--- src/rtl/uivtm_if.sv ---
// rtl/uivtm_if.sv - signal bundle between a video source and the uivtm timing monitor
//
// Purpose: groups the video sync/data inputs, the clear strobe and all monitor
// results so the monitor exposes a single bus port.
//   master modport (source/host side): drives I_vtm_vs, I_vtm_hs, I_vtm_de,
//     I_vtm_data, I_vtm_clr; observes every O_* signal.
//   slave modport (uivtm side): the mirror image.
// CNT_W sets the width of the four geometry outputs.

interface uivtm_if #(
  parameter int CNT_W = 12
);
  logic             I_vtm_vs;
  logic             I_vtm_hs;
  logic             I_vtm_de;
  logic [23:0]      I_vtm_data;
  logic             I_vtm_clr;

  logic [CNT_W-1:0] O_h_total;
  logic [CNT_W-1:0] O_h_active;
  logic [CNT_W-1:0] O_v_total;
  logic [CNT_W-1:0] O_v_active;
  logic             O_meas_valid;
  logic             O_lock;
  logic             O_err;
  logic [15:0]      O_frame_cnt;
  logic [23:0]      O_chksum;

  modport master (
    output I_vtm_vs, I_vtm_hs, I_vtm_de, I_vtm_data, I_vtm_clr,
    input  O_h_total, O_h_active, O_v_total, O_v_active,
    input  O_meas_valid, O_lock, O_err, O_frame_cnt, O_chksum
  );

  modport slave (
    input  I_vtm_vs, I_vtm_hs, I_vtm_de, I_vtm_data, I_vtm_clr,
    output O_h_total, O_h_active, O_v_total, O_v_active,
    output O_meas_valid, O_lock, O_err, O_frame_cnt, O_chksum
  );
endinterface

--- src/rtl/uivtm.sv ---
// rtl/uivtm.sv - video timing monitor: measures frame geometry and tracks lock
//
// Purpose: measures h_total/h_active/v_total/v_active of an incoming
// vs/hs/de video stream, publishes them once per frame and declares lock after
// LOCK_FRAMES identical measurements. A geometry change while locked raises a
// sticky error.
// Ports:
//   I_vtm_clk   - single clock, rising edge
//   I_vtm_rstn  - synchronous active-low reset
//   vtm         - uivtm_if.slave: video inputs, clear strobe, all results
// Parameters: LOCK_FRAMES (1..15), CNT_W (geometry counter width).
// Optional feature: define UIVTM_CHKSUM_EN to add a per-frame 24-bit pixel
// checksum on O_chksum that also takes part in the lock comparison; when
// undefined O_chksum is tied to 0.

module uivtm #(
  parameter int LOCK_FRAMES = 4,
  parameter int CNT_W       = 12
) (
  input  logic   I_vtm_clk,
  input  logic   I_vtm_rstn,
  uivtm_if.slave vtm
);

  localparam logic [CNT_W-1:0] CNT_MAX = '1;
  localparam logic [CNT_W-1:0] CNT_ONE = {{(CNT_W-1){1'b0}}, 1'b1};
  localparam logic [3:0]       LOCK_N  = LOCK_FRAMES[3:0];

  typedef enum logic [1:0] {
    SEARCH  = 2'd0,
    MEASURE = 2'd1,
    LOCKING = 2'd2,
    LOCKED  = 2'd3
  } state_t;

  function automatic logic [CNT_W-1:0] sat_inc(input logic [CNT_W-1:0] v);
    return (v == CNT_MAX) ? v : v + CNT_ONE;
  endfunction

  // input edge detection
  logic vs_q, vs_d;
  logic hs_q, hs_d;
  logic de_q, de_d;

  // running (per-frame) measurement state
  logic [CNT_W-1:0] h_cnt_q, h_cnt_d;          // clocks since last hs rise
  logic             hs_seen_q, hs_seen_d;      // an hs rise already seen this frame
  logic [CNT_W-1:0] h_tot_run_q, h_tot_run_d;  // last hs-to-hs distance in frame
  logic [CNT_W-1:0] de_cnt_q, de_cnt_d;        // length of current de run
  logic [CNT_W-1:0] h_act_run_q, h_act_run_d;  // last completed de run in frame
  logic [CNT_W-1:0] v_cnt_q, v_cnt_d;          // hs rises this frame
  logic [CNT_W-1:0] v_act_q, v_act_d;          // de rises this frame

  // published results and control
  state_t           state_q, state_d;
  logic [3:0]       match_q, match_d;
  logic [CNT_W-1:0] h_total_q, h_total_d;
  logic [CNT_W-1:0] h_active_q, h_active_d;
  logic [CNT_W-1:0] v_total_q, v_total_d;
  logic [CNT_W-1:0] v_active_q, v_active_d;
  logic             meas_valid_q, meas_valid_d;
  logic             lock_q, lock_d;
  logic             err_q, err_d;
  logic [15:0]      frame_cnt_q, frame_cnt_d;

  logic vs_rise, hs_rise, de_rise, de_fall, frame_start;
  logic [CNT_W-1:0] meas_h_act;
  logic geom_match, meas_match;

  assign vs_rise     = vtm.I_vtm_vs & ~vs_q;
  assign hs_rise     = vtm.I_vtm_hs & ~hs_q;
  assign de_rise     = vtm.I_vtm_de & ~de_q;
  assign de_fall     = ~vtm.I_vtm_de & de_q;
  assign frame_start = vs_rise;

  // A de run whose falling edge coincides with the frame start ended on the
  // previous clock, so it still belongs to the frame being closed.
  assign meas_h_act = de_fall ? de_cnt_q : h_act_run_q;

  assign geom_match = (h_tot_run_q == h_total_q) && (meas_h_act == h_active_q) &&
                      (v_cnt_q == v_total_q) && (v_act_q == v_active_q);

`ifdef UIVTM_CHKSUM_EN
  logic [23:0] sum_q, sum_d;   // running pixel sum of the current frame
  logic [23:0] chk_q, chk_d;   // published checksum of the last frame

  always_comb begin
    sum_d = sum_q;
    chk_d = chk_q;
    if (frame_start) begin
      // the start cycle's pixel belongs to the new frame
      sum_d = vtm.I_vtm_de ? vtm.I_vtm_data : 24'd0;
      if (state_q != SEARCH) chk_d = sum_q;
    end else if (vtm.I_vtm_de) begin
      sum_d = sum_q + vtm.I_vtm_data;
    end
  end

  always_ff @(posedge I_vtm_clk) begin
    if (!I_vtm_rstn) begin
      sum_q <= '0;
      chk_q <= '0;
    end else begin
      sum_q <= sum_d;
      chk_q <= chk_d;
    end
  end

  assign meas_match   = geom_match && (sum_q == chk_q);
  assign vtm.O_chksum = chk_q;
`else
  logic [23:0] data_unused;
  assign data_unused  = vtm.I_vtm_data;
  assign meas_match   = geom_match;
  assign vtm.O_chksum = 24'd0;
`endif

  // running counters
  always_comb begin
    vs_d = vtm.I_vtm_vs;
    hs_d = vtm.I_vtm_hs;
    de_d = vtm.I_vtm_de;

    // hs rise cycle is clock 0 of the new line, so the next cycle reads 1
    h_cnt_d = hs_rise ? CNT_ONE : sat_inc(h_cnt_q);

    hs_seen_d   = hs_seen_q | hs_rise;
    h_tot_run_d = h_tot_run_q;
    if (hs_rise && hs_seen_q) h_tot_run_d = h_cnt_q;

    if (!vtm.I_vtm_de)  de_cnt_d = '0;
    else if (de_rise)   de_cnt_d = CNT_ONE;
    else                de_cnt_d = sat_inc(de_cnt_q);

    h_act_run_d = de_fall ? de_cnt_q : h_act_run_q;

    v_cnt_d = hs_rise ? sat_inc(v_cnt_q) : v_cnt_q;
    v_act_d = de_rise ? sat_inc(v_act_q) : v_act_q;

    if (frame_start) begin
      // events on the start cycle itself are the first of the new frame;
      // a new frame cannot yet have a line-to-line distance
      hs_seen_d   = hs_rise;
      h_tot_run_d = '0;
      h_act_run_d = '0;
      v_cnt_d     = hs_rise ? CNT_ONE : '0;
      v_act_d     = de_rise ? CNT_ONE : '0;
    end
  end

  // lock tracking and result publication
  always_comb begin
    state_d      = state_q;
    match_d      = match_q;
    h_total_d    = h_total_q;
    h_active_d   = h_active_q;
    v_total_d    = v_total_q;
    v_active_d   = v_active_q;
    meas_valid_d = 1'b0;
    err_d        = err_q;
    frame_cnt_d  = frame_cnt_q;

    if (vtm.I_vtm_clr) begin
      err_d       = 1'b0;
      frame_cnt_d = 16'd0;
    end

    if (frame_start) begin
      frame_cnt_d = vtm.I_vtm_clr ? 16'd1 : frame_cnt_q + 16'd1;

      // the first frame start only opens a measurement window
      if (state_q != SEARCH) begin
        h_total_d    = h_tot_run_q;
        h_active_d   = meas_h_act;
        v_total_d    = v_cnt_q;
        v_active_d   = v_act_q;
        meas_valid_d = 1'b1;
      end

      case (state_q)
        SEARCH: begin
          state_d = MEASURE;
        end
        MEASURE: begin
          match_d = 4'd1;
          state_d = (LOCK_N <= 4'd1) ? LOCKED : LOCKING;
        end
        LOCKING: begin
          if (meas_match) begin
            match_d = match_q + 4'd1;
            if (match_q + 4'd1 >= LOCK_N) state_d = LOCKED;
          end else begin
            match_d = 4'd1;
          end
        end
        LOCKED: begin
          // set after the clear so a change is never lost to a coincident clr
          if (!meas_match) begin
            err_d   = 1'b1;
            match_d = 4'd1;
            state_d = LOCKING;
          end
        end
        default: state_d = SEARCH;
      endcase
    end

    lock_d = (state_d == LOCKED);
  end

  always_ff @(posedge I_vtm_clk) begin
    if (!I_vtm_rstn) begin
      vs_q         <= 1'b0;
      hs_q         <= 1'b0;
      de_q         <= 1'b0;
      h_cnt_q      <= '0;
      hs_seen_q    <= 1'b0;
      h_tot_run_q  <= '0;
      de_cnt_q     <= '0;
      h_act_run_q  <= '0;
      v_cnt_q      <= '0;
      v_act_q      <= '0;
      state_q      <= SEARCH;
      match_q      <= 4'd0;
      h_total_q    <= '0;
      h_active_q   <= '0;
      v_total_q    <= '0;
      v_active_q   <= '0;
      meas_valid_q <= 1'b0;
      lock_q       <= 1'b0;
      err_q        <= 1'b0;
      frame_cnt_q  <= 16'd0;
    end else begin
      vs_q         <= vs_d;
      hs_q         <= hs_d;
      de_q         <= de_d;
      h_cnt_q      <= h_cnt_d;
      hs_seen_q    <= hs_seen_d;
      h_tot_run_q  <= h_tot_run_d;
      de_cnt_q     <= de_cnt_d;
      h_act_run_q  <= h_act_run_d;
      v_cnt_q      <= v_cnt_d;
      v_act_q      <= v_act_d;
      state_q      <= state_d;
      match_q      <= match_d;
      h_total_q    <= h_total_d;
      h_active_q   <= h_active_d;
      v_total_q    <= v_total_d;
      v_active_q   <= v_active_d;
      meas_valid_q <= meas_valid_d;
      lock_q       <= lock_d;
      err_q        <= err_d;
      frame_cnt_q  <= frame_cnt_d;
    end
  end

  assign vtm.O_h_total    = h_total_q;
  assign vtm.O_h_active   = h_active_q;
  assign vtm.O_v_total    = v_total_q;
  assign vtm.O_v_active   = v_active_q;
  assign vtm.O_meas_valid = meas_valid_q;
  assign vtm.O_lock       = lock_q;
  assign vtm.O_err        = err_q;
  assign vtm.O_frame_cnt  = frame_cnt_q;

endmodule
--- src/flat_wrapper.sv ---
// flat-port wrapper written by rule: the top's interface ports become plain ports
module uivtm_flat 
#(
  parameter int LOCK_FRAMES = 4,
  parameter int CNT_W       = 12
)
  (I_vtm_clk, I_vtm_rstn, vtm_I_vtm_vs, vtm_I_vtm_hs, vtm_I_vtm_de, vtm_I_vtm_data, vtm_I_vtm_clr, vtm_O_h_total, vtm_O_h_active, vtm_O_v_total, vtm_O_v_active, vtm_O_meas_valid, vtm_O_lock, vtm_O_err, vtm_O_frame_cnt, vtm_O_chksum);
  uivtm_if #(.CNT_W(CNT_W)) vtm_i ();
  input  logic I_vtm_clk;
  input  logic I_vtm_rstn;
  input wire logic [$bits(vtm_i.I_vtm_vs)-1:0] vtm_I_vtm_vs;
  input wire logic [$bits(vtm_i.I_vtm_hs)-1:0] vtm_I_vtm_hs;
  input wire logic [$bits(vtm_i.I_vtm_de)-1:0] vtm_I_vtm_de;
  input wire logic [$bits(vtm_i.I_vtm_data)-1:0] vtm_I_vtm_data;
  input wire logic [$bits(vtm_i.I_vtm_clr)-1:0] vtm_I_vtm_clr;
  output wire logic [$bits(vtm_i.O_h_total)-1:0] vtm_O_h_total;
  output wire logic [$bits(vtm_i.O_h_active)-1:0] vtm_O_h_active;
  output wire logic [$bits(vtm_i.O_v_total)-1:0] vtm_O_v_total;
  output wire logic [$bits(vtm_i.O_v_active)-1:0] vtm_O_v_active;
  output wire logic [$bits(vtm_i.O_meas_valid)-1:0] vtm_O_meas_valid;
  output wire logic [$bits(vtm_i.O_lock)-1:0] vtm_O_lock;
  output wire logic [$bits(vtm_i.O_err)-1:0] vtm_O_err;
  output wire logic [$bits(vtm_i.O_frame_cnt)-1:0] vtm_O_frame_cnt;
  output wire logic [$bits(vtm_i.O_chksum)-1:0] vtm_O_chksum;
  assign vtm_i.I_vtm_vs = vtm_I_vtm_vs;
  assign vtm_i.I_vtm_hs = vtm_I_vtm_hs;
  assign vtm_i.I_vtm_de = vtm_I_vtm_de;
  assign vtm_i.I_vtm_data = vtm_I_vtm_data;
  assign vtm_i.I_vtm_clr = vtm_I_vtm_clr;
  assign vtm_O_h_total = vtm_i.O_h_total;
  assign vtm_O_h_active = vtm_i.O_h_active;
  assign vtm_O_v_total = vtm_i.O_v_total;
  assign vtm_O_v_active = vtm_i.O_v_active;
  assign vtm_O_meas_valid = vtm_i.O_meas_valid;
  assign vtm_O_lock = vtm_i.O_lock;
  assign vtm_O_err = vtm_i.O_err;
  assign vtm_O_frame_cnt = vtm_i.O_frame_cnt;
  assign vtm_O_chksum = vtm_i.O_chksum;
  uivtm #(.LOCK_FRAMES(LOCK_FRAMES), .CNT_W(CNT_W)) u_core (.I_vtm_clk(I_vtm_clk), .I_vtm_rstn(I_vtm_rstn), .vtm(vtm_i));
endmodule
--- config.mk ---
export PLATFORM = asap7
export DESIGN_NAME = uivtm_flat
export DESIGN_NICKNAME = d
export VERILOG_FILES = /design/src/rtl/uivtm_if.sv /design/src/rtl/uivtm.sv /design/src/flat_wrapper.sv
export SDC_FILE = /design/constraint.sdc
export NUM_CORES = 1
export LEC_CHECK = 0
export ABC_AREA = 1
export ABC_CLOCK_PERIOD_IN_PS = 455
export BUFFER_PORTS_ARGS = -buffer_cell BUFx2_ASAP7_75t_R
export CAP_MARGIN = 20
export CORE_ASPECT_RATIO = 0.75
export CORE_MARGIN = 1.5
export CORE_UTILIZATION = 44
export CORNER = TC
export CTS_CLUSTER_DIAMETER = 25
export DETAILED_ROUTE_END_ITERATION = 12
export PLACE_DENSITY_LB_ADDON = 0.08
export SLEW_MARGIN = 10
export SYNTH_ARGS = -nofsm -noshare
export SYNTH_HDL_FRONTEND = slang
export SYNTH_SLANG_ARGS = --single-unit
--- constraint.sdc ---
# times in ps, capacitances in fF
create_clock -name I_vtm_clk -period 455 [get_ports I_vtm_clk]
set_clock_uncertainty 5 [all_clocks]
set_input_delay 45.5 -clock I_vtm_clk [delete_from_list [all_inputs] [get_ports I_vtm_clk]]
set_output_delay 45.5 -clock I_vtm_clk [all_outputs]
set_load 2 [all_outputs]
After elaboration in Yosys (flattened, before gate mapping) --
Cells that the tools add are included.
Operators by class: add/sub/neg operators 6, order comparisons 1, eq/ne operators 17, multiplexer cells 30, bitwise operators 10, reduce and logical (&&, ||, !) cells 19
Operators by type and width (count):
- $mux 12 | 7
- $add 12x1->12 const B | 4
- $eq 12x12->1 | 4
- $eq 12x12->1 const B | 4
- $mux 16 | 3
- $add 16x1->16 const B | 1
- $mux 1 | 12
- $pmux 4 s3 | 1
- $reduce_and 2->1 | 5
- $mux 2 | 4
- $mux 4 | 2
- $ne 2x1->1 const B | 4
- $pmux 2 s4 | 1
- $reduce_bool 2->1 | 4
- $eq 2x2->1 const B | 3
- $not 1->1 | 5
- $add 4x1->4 const B | 1
- $and 1x1->1 | 4
- $ge 4x3->1 const B | 1
- $logic_and 1x1->1 | 4
- $reduce_or 2->1 | 2
- $reduce_and 3->1 | 1
- $reduce_bool 3->1 | 1
- $reduce_or 3->1 | 1
- 4 further kinds | 4
Storage, ports and cells: register bits after elaboration 149, bits of input ports 30, output and inout bits 91, logic and storage cells 105

Depth between registers and ports, before layout --
Gate-level depths: netlist (run 1).
depth after elaboration 11, depth in mapped cells 14, mapped depth without buffers 12

Worst setup path after synthesis (run 1) --
No wires, ideal clock.
path kind flip-flop to flip-flop, start point reg u_core.de_q, end point reg u_core.match_q[0], library setup time 20.3 ps, arrival 280.4 ps, required time 429.7 ps, slack 149.3 ps, cell stages (with the launch flop) 13, buffers on the path 1, path through DFFHQNx1 BUFx6f NOR2x2 INVx2 NAND2x1 OAI21x1 XOR2x2 NOR3x1 NAND2x2 NOR2x2 NAND2x1 AOI21x1 NOR2x2
On the way: longest elaborated chain between the ends 8, elaborated cells on any way between the ends 10, those cells by class 2 x eq/ne; 3 x mux; 1 x bitwise; 4 x reduce/logical
RTL lines:
- start: declaration | line uivtm.sv:43 | logic de_q, de_d;
- start signal: assignment | line uivtm.sv:215 | de_q <= 1'b0;
- start signal: assignment | line uivtm.sv:236 | de_q <= de_d;
- $and 1x1->1 * | line uivtm.sv:73 | assign de_fall = ~vtm.I_vtm_de & de_q;
- $mux 12 * | line uivtm.sv:78 | assign meas_h_act = de_fall ? de_cnt_q : h_act_run_q;
- $eq 12x12->1 * | line uivtm.sv:80 | assign geom_match = (h_tot_run_q == h_total_q) && (meas_h_act == h_active_q) &&
- $logic_and 1x1->1 * (2 in series) | line uivtm.sv:80
- $logic_and 1x1->1 * | line uivtm.sv:81 | (v_cnt_q == v_total_q) && (v_act_q == v_active_q);
- $mux 4 or $ne 2x2->1 (tied branches)
- $pmux 4 s3 or $reduce_and 3->1 (tied branches)
- end signal: assignment | line uivtm.sv:245 | match_q <= match_d;
- end: declaration | line uivtm.sv:56 | logic [3:0] match_q, match_d;
Every way passes the cells marked *; elsewhere a longest branch is shown, timed or not. A chain may end at the register's enable or synchronous reset.

Worst setup path in the final report (run 1) --
Ends and elaborated chain as after synthesis.

==> impl_metrics.env, run 1 <==
export IMPL_final_common_cell="INVx1"
export IMPL_critPathKind="flop to flop"
export IMPL_ant_nets=0
export IMPL_synth_cell_type_count=32
export IMPL_largest_reg_flops=16
export IMPL_routed_wl_m3_um=930
export IMPL_setup_tns_ps=0
export IMPL_num_antenna_cells=0
export IMPL_setup_violations=0
export IMPL_htree_levels=4
export IMPL_gp_congestion=0.543
export IMPL_cp_arrival_ps=444
export IMPL_path_clk_slew_ps=16
export IMPL_wl_per_cell_um=1.97
export IMPL_via_count=7271
export IMPL_synthFlopType="DFFHQNx1"
export IMPL_first_pass_iters=4
export IMPL_io_pins=121
export IMPL_synth_compound_gate_area_share=0.221
export IMPL_layout_min_cycle_time_ps=372
export IMPL_synth_comb_area_leader="compound AO/OA/AOI/OAI gates"
export IMPL_grt_max_degree=32
export IMPL_min_delay_path_depth=2
export IMPL_rows=51
export IMPL_async_flop_share=0
export IMPL_ys_seq_elements=149
export IMPL_cts_tree="done"
export IMPL_ys_warn_count=1
export IMPL_hold_violations=0
export IMPL_path_cells="NOR2x2, INVx2, NAND2x1, OAI21x1, XOR2x2, NOR3x1, NAND2x2, NOR2x2, NAND2x1, OAI21x1, NOR2x2"
export IMPL_viasPerCell=6.59
export IMPL_wirelength_m2_mm=1.06
export IMPL_fmax_mhz=2690
export IMPL_instances_no_fill=1104
export IMPL_first_global_vias=6704
export IMPL_critPathCaptureType="flop"
export IMPL_wl_mm=2.18
export IMPL_wl_m4_um=122
export IMPL_netlist_instances=920
export IMPL_numCtsBuffers=17
export IMPL_outcome="finished, final reports clean"
export IMPL_path_max_fanout=21
export IMPL_drc=0
export IMPL_start_util=0.449
export IMPL_tightestPinTransition_ps=195
export IMPL_max_clock_path_buffers=2
export IMPL_grt_use_total=0.0730
export IMPL_min_path_type="input pin to flop"
export IMPL_area_growth_pct=9.72
export IMPL_port_buffers=72
export IMPL_synth_fa_ha_area_frac=0
export IMPL_dieArea_um2=370
export IMPL_nets=1019
export IMPL_synth_top_area_frac=0.376
export IMPL_hpwl_mm=1.57
export IMPL_ff2ff_path_depth=11
export IMPL_clk_latency_ps=88
export IMPL_max_slew_margin=0.390
export IMPL_die_y_um=17.0
export IMPL_place_inst=1067
export IMPL_power_density_nw_per_um2=7480
export IMPL_ir_drop_uv=2630
export IMPL_cp_common_cell="NOR2x2"
export IMPL_slew_violations=0
export IMPL_initialDrtViolationCount=98
export IMPL_synthSimpleGateAreaFrac=0.221
export IMPL_grt_overflow_total=0
export IMPL_root_buffer="BUFx4"
export IMPL_hold_worst_slack_ps=7.08
export IMPL_synth_area_um2=116
export IMPL_worstPathRequired_ps=527
export IMPL_drive_above_1_share=0.327
export IMPL_place_area_um2=121
export IMPL_avgSynthCellArea_um2=0.126
export IMPL_p_leak_nw=115
export IMPL_start_kind="flop"
export IMPL_grt_pass1_wl_mm=3.45
export IMPL_final_cell_mix="INVx1, DFFHQNx1, OA21x2"
export IMPL_synthXorXnorAreaFrac=0.0805
export IMPL_finalCritPeriodShare=0.817
export IMPL_die_x_um=21.7
export IMPL_ys_seq_area_frac=0.376
export IMPL_netlist_top_cells_area="DFFHQNx1, OA21x2, NAND2x1"
export IMPL_cts_setup_buffers=0
export IMPL_yosys_area_top_type="DFFHQNx1"
export IMPL_cts_resized=0
export IMPL_critPathMaxStageDelay_ps=62
export IMPL_cts_sinks=149
export IMPL_cp_slowest_cell="NOR2x2"
export IMPL_core_um2=257
export IMPL_topRoutingLayerUsed="M5"
export IMPL_rsz0062_at_grt="false"
export IMPL_design_area_um2=127
export IMPL_cap_violations=0
[final timing paths]
kind	from	to	slack [ps]
worst max-delay path	u_core.de_q	u_core.match_q[0]	83
worst min-delay path	I_vtm_rstn	u_core.vs_q	7
worst max register to register	u_core.de_q	u_core.match_q[0]	83
worst min register to register	u_core.vtm.O_err	u_core.vtm.O_err	49
[cell type report]
type                       instances  area, µm²
multi-input combinational        553       60.3
tie                               24       1.05
inverter                         157       6.97
clock inverter                     8      0.685
clock buffer                      24       4.91
timing repair buffer              87       6.49
tap                              102       2.97
fill                            1413        130
sequential                       149       43.4
[logic make-up (layout without fill, tap and decap cells)]
family                 after synthesis  in the layout
other                                1             24
flip-flops                         149            149
AND/OR/NAND/NOR                    261            261
XOR/XNOR                            58             58
buffers and inverters              217            276
AO/OA/AOI/OAI                      234            234
[where the power goes]
group | internal [mW] | switching [mW] | leakage (nW)
Sequential | 0.408 | 0.0119 | 32.9
Clock | 0.232 | 0.162 | 8.14
Combinational | 0.0576 | 0.0767 | 73.5
[synthesized netlist by cell type, types with 3 or more instances]
| cell | count |
|---|---|
| AND2x2 | 16 |
| AND3x1 | 29 |
| AO21x1 | 32 |
| AOI211x1 | 8 |
| AOI21x1 | 55 |
| BUFx2 | 53 |
| BUFx6f | 3 |
| DFFHQNx1 | 149 |
| INVx1 | 151 |
| INVx2 | 6 |
| NAND2x1 | 92 |
| NAND2x2 | 9 |
| NAND3x1 | 7 |
| NOR2x1 | 66 |
| NOR2x2 | 7 |
| NOR3x1 | 12 |
| OA211x2 | 13 |
| OA21x2 | 94 |
| OAI21x1 | 29 |
| OR3x1 | 13 |
| OR4x1 | 6 |
| XNOR2x2 | 39 |
| XOR2x2 | 19 |
[routing by layer]
| metal | global-route usage | up-vias |
|---|---|---|
| M7 | 0 | - |
| M6 | 0 | 0 |
| M5 | 0.0185 | 0 |
| M4 | 0.0265 | 76 |
| M3 | 0.127 | 244 |
| M2 | 0.185 | 3952 |
| M1 | - | 2999 |
[repair_timing]
| action | 4_1_cts | 5_1_grt |
|---|---|---|
| endpoints found under the setup margin | 0 | 0 |
| endpoints found under the hold margin | 3 | 1 |
| hold buffers | 4 | 1 |
[metrics by stage]
| stage | total power [mW] | worst slack [ps] | util |
|---|---|---|---|
| floorplan | 0.549 | 149 | - |
| global placement | 0.568 | 78.0 | 0.470 |
| detailed placement | 0.568 | 76.7 | 0.470 |
| CTS | 0.956 | 83.8 | 0.493 |
| global route | 0.976 | 71.4 | 0.493 |
| finish | 0.949 | 83.4 | 0.493 |
[worst max-delay path, delay by kind of cell, from the launching register on]
kind,cells,cell delay (ps)
XOR/XNOR,1,40
buffers and inverters,1,28
AND/OR/NAND/NOR,7,179
AO/OA/AOI/OAI,2,37
flip-flops,1,62
Note: power is estimated with default switching activity, not from simulation.
==> run 2: changes to the inputs <==
--- a/config.mk
+++ b/config.mk
@@ -5,8 +5,8 @@
 export SDC_FILE = /design/constraint.sdc
 export NUM_CORES = 1
 export LEC_CHECK = 0
-export ABC_AREA = 1
-export ABC_CLOCK_PERIOD_IN_PS = 455
+export ABC_AREA = 0
+export ABC_CLOCK_PERIOD_IN_PS = 380
 export BUFFER_PORTS_ARGS = -buffer_cell BUFx2_ASAP7_75t_R
 export CAP_MARGIN = 20
 export CORE_ASPECT_RATIO = 0.75
==> constraint.sdc (replaced) <==
# times in ps, capacitances in fF
create_clock -name I_vtm_clk -period 380 [get_ports I_vtm_clk]
set_clock_uncertainty 5 [all_clocks]
set_input_delay 38 -clock I_vtm_clk [delete_from_list [all_inputs] [get_ports I_vtm_clk]]
set_output_delay 38 -clock I_vtm_clk [all_outputs]
set_load 2 [all_outputs]
==> run 2 against run 1 <==
Net effect: the run now ends with setup timing unresolved; global-route usage grew 0.22 points; register-to-register slack lost 96 ps; critical endpoint is now u_core.match_q[2]; die area shrank 9.8%; non-clock buffer count grew 52; combinational power grew 5%.
==> impl_metrics.env, run 2 <==
export IMPL_synth_comb_area_leader="simple AND/OR/NAND/NOR gates"
export IMPL_max_clock_path_buffers=2
export IMPL_slew_violations=0
export IMPL_outcome="finished, violations left"
export IMPL_critPathMaxStageDelay_ps=56
export IMPL_die_x_um=20.6
export IMPL_grt_max_degree=57
export IMPL_rsz0062_at_grt="true"
export IMPL_drive_above_1_share=0.393
export IMPL_num_antenna_cells=0
export IMPL_finalPower_mw=1.16
export IMPL_fin_util=0.521
export IMPL_root_buffer="BUFx4"
export IMPL_hpwl_mm=1.52
export IMPL_via_count=6957
export IMPL_ir_drop_uv=3390
export IMPL_grt_overflow_total=0
export IMPL_final_common_cell="DFFHQNx1"
export IMPL_gp_congestion=0.556
export IMPL_p_leak_nw=118
export IMPL_ant_nets=0
export IMPL_rows=48
export IMPL_first_global_vias=6555
export IMPL_ys_seq_area_frac=0.425
export IMPL_wirelength_m2_um=889
export IMPL_path_max_fanout=4
export IMPL_failed_checks="setup timing"
export IMPL_ys_warn_count=1
export IMPL_synth_top_area_frac=0.425
export IMPL_clk_latency_ps=85
export IMPL_final_cell_mix="DFFHQNx1, INVx1, NAND2x1"
export IMPL_worstPathRequired_ps=443
export IMPL_drc=0
export IMPL_dieArea_um2=334
export IMPL_path_buf_inv=0
export IMPL_tightestPinTransition_ps=180
export IMPL_cp_top_family="simple AND/OR/NAND/NOR gates"
export IMPL_start_util=0.449
export IMPL_synthSimpleGateAreaFrac=0.240
export IMPL_critPathKind="flop to flop"
export IMPL_yosys_area_top_type="DFFHQNx1"
export IMPL_wl_mm=2.06
export IMPL_hold_violations=0
export IMPL_cp_slowest_cell="DFFHQNx1"
export IMPL_yosys_cell_count_top_type="DFFHQNx1"
export IMPL_synth_cell_type_count=33
export IMPL_cts_tree="done"
export IMPL_synthFlopType="DFFHQNx1"
export IMPL_path_clk_slew_ps=17
export IMPL_area_growth_pct=16.0
export IMPL_grt_pass1_wl_mm=3.28
export IMPL_wl_m4_um=130
export IMPL_cap_violations=0
export IMPL_seqPwrFrac=0.433
export IMPL_ys_top_cells_by_count="DFFHQNx1, INVx1, NAND2x1"
export IMPL_fmax_mhz=2540
export IMPL_core_um2=227
export IMPL_path_cells="XOR2x2, OR4x1, OR5x1, OR4x1, OR4x1, OR5x1, AO21x2, OAI21x1"
export IMPL_netlist_top_cells_area="DFFHQNx1, NAND2x1, OA211x2"
export IMPL_async_flop_share=0
export IMPL_nets=928
export IMPL_io_pins=121
export IMPL_largest_reg_flops=16
export IMPL_switching_share=0.235
export IMPL_viasPerCell=6.91
export IMPL_numCtsBuffers=17
export IMPL_netlist_instances=783
export IMPL_die_y_um=16.2
export IMPL_p_int_uw=886
export IMPL_min_path_type="input pin to flop"
export IMPL_synth_compound_gate_area_share=0.158
export IMPL_grt_use_total=0.0753
export IMPL_start_kind="flop"
export IMPL_switchingPower_uw=272
export IMPL_synthXorXnorAreaFrac=0.0819
export IMPL_port_buffers=72
export IMPL_wl_per_cell_um=2.04
export IMPL_synth_area_um2=102
export IMPL_ys_seq_elements=149
export IMPL_fillers=1168
export IMPL_setup_violations=5
export IMPL_first_pass_iters=4
export IMPL_critPathCaptureType="flop"
export IMPL_routed_wl_m3_um=976
export IMPL_clkPwrFrac=0.446
export IMPL_cp_arrival_ps=456
export IMPL_layout_min_cycle_time_ps=393
export IMPL_multi_input_area_um2=49.0
export IMPL_combPwrFrac=0.121
export IMPL_avgSynthCellArea_um2=0.131
export IMPL_regArea_um2=43.5
export IMPL_finalCritPeriodShare=1.03
export IMPL_htree_levels=4
export IMPL_synth_fa_ha_area_frac=0
export IMPL_max_slew_margin=0.437
export IMPL_setup_ws_ps=-13.0
export IMPL_initialDrtViolationCount=160
export IMPL_power_density_nw_per_um2=9770
export IMPL_cp_common_cell="OR4x1"
export IMPL_cts_sinks=149
run 2: cell count changes in the layout (fill, tap and decap cells not counted), moves of 14 or more:
cell	change
AOI21x1	-48
INVx1	-47
OA21x2	-74
AO21x1	-14
NOR2x1	-43
OA211x2	+53
OR3x1	+26
OR5x1	+14
XOR2x2	+18
XNOR2x2	-26
BUFx3	+44
OR2x2	+16
run 2: what timing repair did:
item                                    4_1_cts  5_1_grt
cloned                                        0        0
endpoints found under the setup margin        6        6
hold buffers                                  5        1
pin swaps                                     5        8
setup buffers                                 1        0
endpoints found under the hold margin         4        1
resized for setup                             2        0
run 2: layout make-up:
cell class                 instances  area share
clock buffer                      26      0.0487
sequential                       149       0.367
tap                               96      0.0236
timing repair buffer             139      0.0969
tie                               24     0.00885
clock inverter                     6     0.00418
inverter                         103      0.0380
multi-input combinational        464       0.413
run 2: metal layers:
layer / up-vias / share of wire / global-route usage
M1: 2781 / - / -
M7: - / 0 / 0
M4: 69 / 0.063 / 0.0247
M3: 301 / 0.47 / 0.149
M6: 0 / 0 / 0
M2: 3806 / 0.43 / 0.173
M5: 0 / 0.028 / 0.0191
run 2: stage by stage:
stage	cells	setup WS [ps]	hold slack [ps]	TNS (ps)	instance area, µm²
final	1007	-13.0	7.83	-41.6	119
after global placement	968	-13.7	53.3	-40.7	112
after detailed placement	968	-17.5	54.1	-63.0	112
after CTS	1006	-12.7	0.763	-40.9	118
after global routing	1007	-21.6	2.55	-88.3	119
after floorplan	806	0.593	40.0	0	103
run 2: cell families (layout without fill, tap and decap cells):
kind of cell           count (synthesis)  count (layout)
flip-flops                           149             149
buffers and inverters                169             274
AO/OA/AOI/OAI                        141             141
AND/OR/NAND/NOR                      271             271
other                                  1              24
XOR/XNOR                              52              52
run 2: power groups by stage:
stage	clock network [mW]	logic (mW)	registers, mW
final	0.516	0.141	0.501
after CTS	0.522	0.142	0.501
after floorplan	0	0.113	0.515
after global placement	0	0.139	0.516
after global routing	0.537	0.148	0.501
after detailed placement	0	0.139	0.516
run 2: tightest hold or removal path: cells and delay by family:
family	cells	cell delay, ps
buf+inv	3	54
simple gates	1	19
run 2: path summary, 6_finish.rpt:
kind                            start                end  slack [ps]  depth (start not counted)
max          u_core.vtm.O_v_active[3]  u_core.match_q[2]         -13                          8
min                      vtm_I_vtm_vs        u_core.vs_q           8                          4
max reg2reg  u_core.vtm.O_v_active[3]  u_core.match_q[2]         -13                          8
min reg2reg         u_core.match_q[2]  u_core.match_q[2]          54                          1
==> run 3: changes to the inputs <==
--- a/config.mk
+++ b/config.mk
@@ -16,6 +16,7 @@
 export CTS_CLUSTER_DIAMETER = 25
 export DETAILED_ROUTE_END_ITERATION = 12
 export PLACE_DENSITY_LB_ADDON = 0.08
+export SKIP_CTS_REPAIR_TIMING = 1
 export SLEW_MARGIN = 10
 export SYNTH_ARGS = -nofsm -noshare
 export SYNTH_HDL_FRONTEND = slang
==> run 3 against run 2 <==
Net effect: the run still ends with setup timing unresolved; sequential share of layout area about the same; clock power barely moved; combinational power about the same; fmax is 0.25% lower; global-route usage about the same; sequential cell count is the same.
==> impl_metrics.env, run 3 (synthesized netlist as in run 2, its figures left out) <==
export IMPL_outcome="finished, violations left"
export IMPL_failed_checks="setup timing"
export IMPL_cap_violations=0
export IMPL_core_um2=227
export IMPL_routed_wl_m3_um=984
export IMPL_grt_use_total=0.0751
export IMPL_drive_above_1_share=0.393
export IMPL_holdPathEnd="u_core.v_cnt_q[0]"
export IMPL_largest_reg_flops=16
export IMPL_max_clock_path_buffers=2
export IMPL_rrSetupSlack_ps=-14
export IMPL_initialDrtViolationCount=146
export IMPL_viasPerCell=6.92
export IMPL_power_density_nw_per_um2=9770
export IMPL_drc=0
export IMPL_cts_tree="done"
export IMPL_p_leak_nw=118
export IMPL_nets=928
export IMPL_worstPathRequired_ps=443
export IMPL_setup_violations=6
export IMPL_hpwl_mm=1.52
export IMPL_hold_violations=0
export IMPL_hold_worst_slack_ps=3.77
export IMPL_via_count=6966
export IMPL_setup_ws_ps=-14.0
export IMPL_htree_levels=4
export IMPL_dieArea_um2=334
export IMPL_timing_rr_end="u_core.match_q[2]"
export IMPL_ir_drop_uv=3400
export IMPL_path_clk_slew_ps=16
export IMPL_r2r_start="u_core.de_q"
export IMPL_wirelength_m2_um=888
export IMPL_final_common_cell="DFFHQNx1"
export IMPL_die_x_um=20.6
export IMPL_critPathCaptureType="flop"
export IMPL_first_pass_iters=4
export IMPL_clk_latency_ps=86
export IMPL_finalCritPeriodShare=1.04
export IMPL_final_cell_mix="DFFHQNx1, INVx1, NAND2x1"
export IMPL_layout_min_cycle_time_ps=394
export IMPL_rows=48
export IMPL_path_max_fanout=6
export IMPL_min_delay_path_depth=2
export IMPL_ff2ff_path_depth=9
export IMPL_critPathKind="flop to flop"
export IMPL_grt_pass1_wl_mm=3.27
export IMPL_slew_violations=0
export IMPL_wl_m4_um=132
export IMPL_dpl_worst_slack_ps=-17.5
export IMPL_grt_overflow_total=0
export IMPL_cts_sinks=149
export IMPL_wl_per_cell_um=2.04
export IMPL_grt_max_degree=57
export IMPL_first_global_vias=6494
export IMPL_rsz0062_at_grt="true"
export IMPL_tightestPinTransition_ps=180
export IMPL_io_pins=121
export IMPL_numCtsBuffers=17
export IMPL_area_growth_pct=16.0
export IMPL_die_y_um=16.2
export IMPL_hold_start="I_vtm_rstn"
export IMPL_fmax_mhz=2540
export IMPL_root_buffer="BUFx4"
export IMPL_port_buffers=72
export IMPL_start_util=0.449
export IMPL_start_kind="flop"
export IMPL_min_path_type="input pin to flop"
export IMPL_ant_nets=0
export IMPL_cp_arrival_ps=457
export IMPL_max_slew_margin=0.437
export IMPL_wl_mm=2.06
export IMPL_gp_congestion=0.556
export IMPL_num_antenna_cells=0
## run 3: changes by cell type in the layout (fill, tap and decap cells not counted)
cell,change
BUFx2,-1
BUFx3,+1
## run 3: cell type report
class	count	area, µm²
Fill cell	1166	109
Multi-Input combinational cell	464	49.0
Sequential cell	149	43.5
Timing Repair Buffer	139	11.5
Clock buffer	26	5.77
Inverter	103	4.51
Tap cell	96	2.80
Tie cell	24	1.05
Clock inverter	6	0.496
## run 3: worst max-delay path by stage
stage	start	endpoint	slack [ps]	cells after the start
finish	u_core.de_q	u_core.match_q[2]	-14	9
global route	u_core.de_q	u_core.match_q[1]	-23	9
CTS	u_core.de_q	u_core.match_q[1]	-19	9
detailed placement	u_core.de_q	u_core.match_q[3]	-18	9
global placement	u_core.de_q	u_core.match_q[2]	-14	9
floorplan	u_core.v_act_q[3]	u_core.match_q[3]	0.6	8
## run 3: stage by stage
stage / cell area (µm²) / total power [mW] / setup TNS, ps / instances / utilization
final: 119 / 1.16 / -48.2 / 1007 / 0.521
after global routing: 119 / 1.19 / -96.9 / 1007 / 0.521
after CTS: 118 / 1.16 / -81.5 / 1000 / 0.519
after detailed placement: 112 / 0.656 / -63.0 / 968 / 0.491
after global placement: 112 / 0.655 / -40.7 / 968 / 0.491
after floorplan: 103 / 0.628 / 0 / 806 / -
## run 3: where the power goes
| part | leakage [nW] | switching (mW) | internal (mW) |
|---|---|---|---|
| clock | 9.35 | 0.190 | 0.327 |
| sequential | 33.0 | 0.0114 | 0.489 |
| combinational | 75.4 | 0.0711 | 0.0696 |
## run 3: metal layers
metal	vias to the layer above	share of wire	GRT usage
M2	3827	0.43	0.172
M6	0	0	0
M4	68	0.064	0.0253
M1	2781	-	-
M7	-	0	0
M5	0	0.025	0.0186
M3	290	0.48	0.149
## run 3: critical path, stage by stage (launching register included)
cell and delay, ps:
DFFHQNx2 74, BUFx3 27, OAI21x1 10, OA211x2 37, OR5x1 37, OR5x1 43
OR3x1 41, OR5x1 54, AO21x2 33, OAI21x1 14
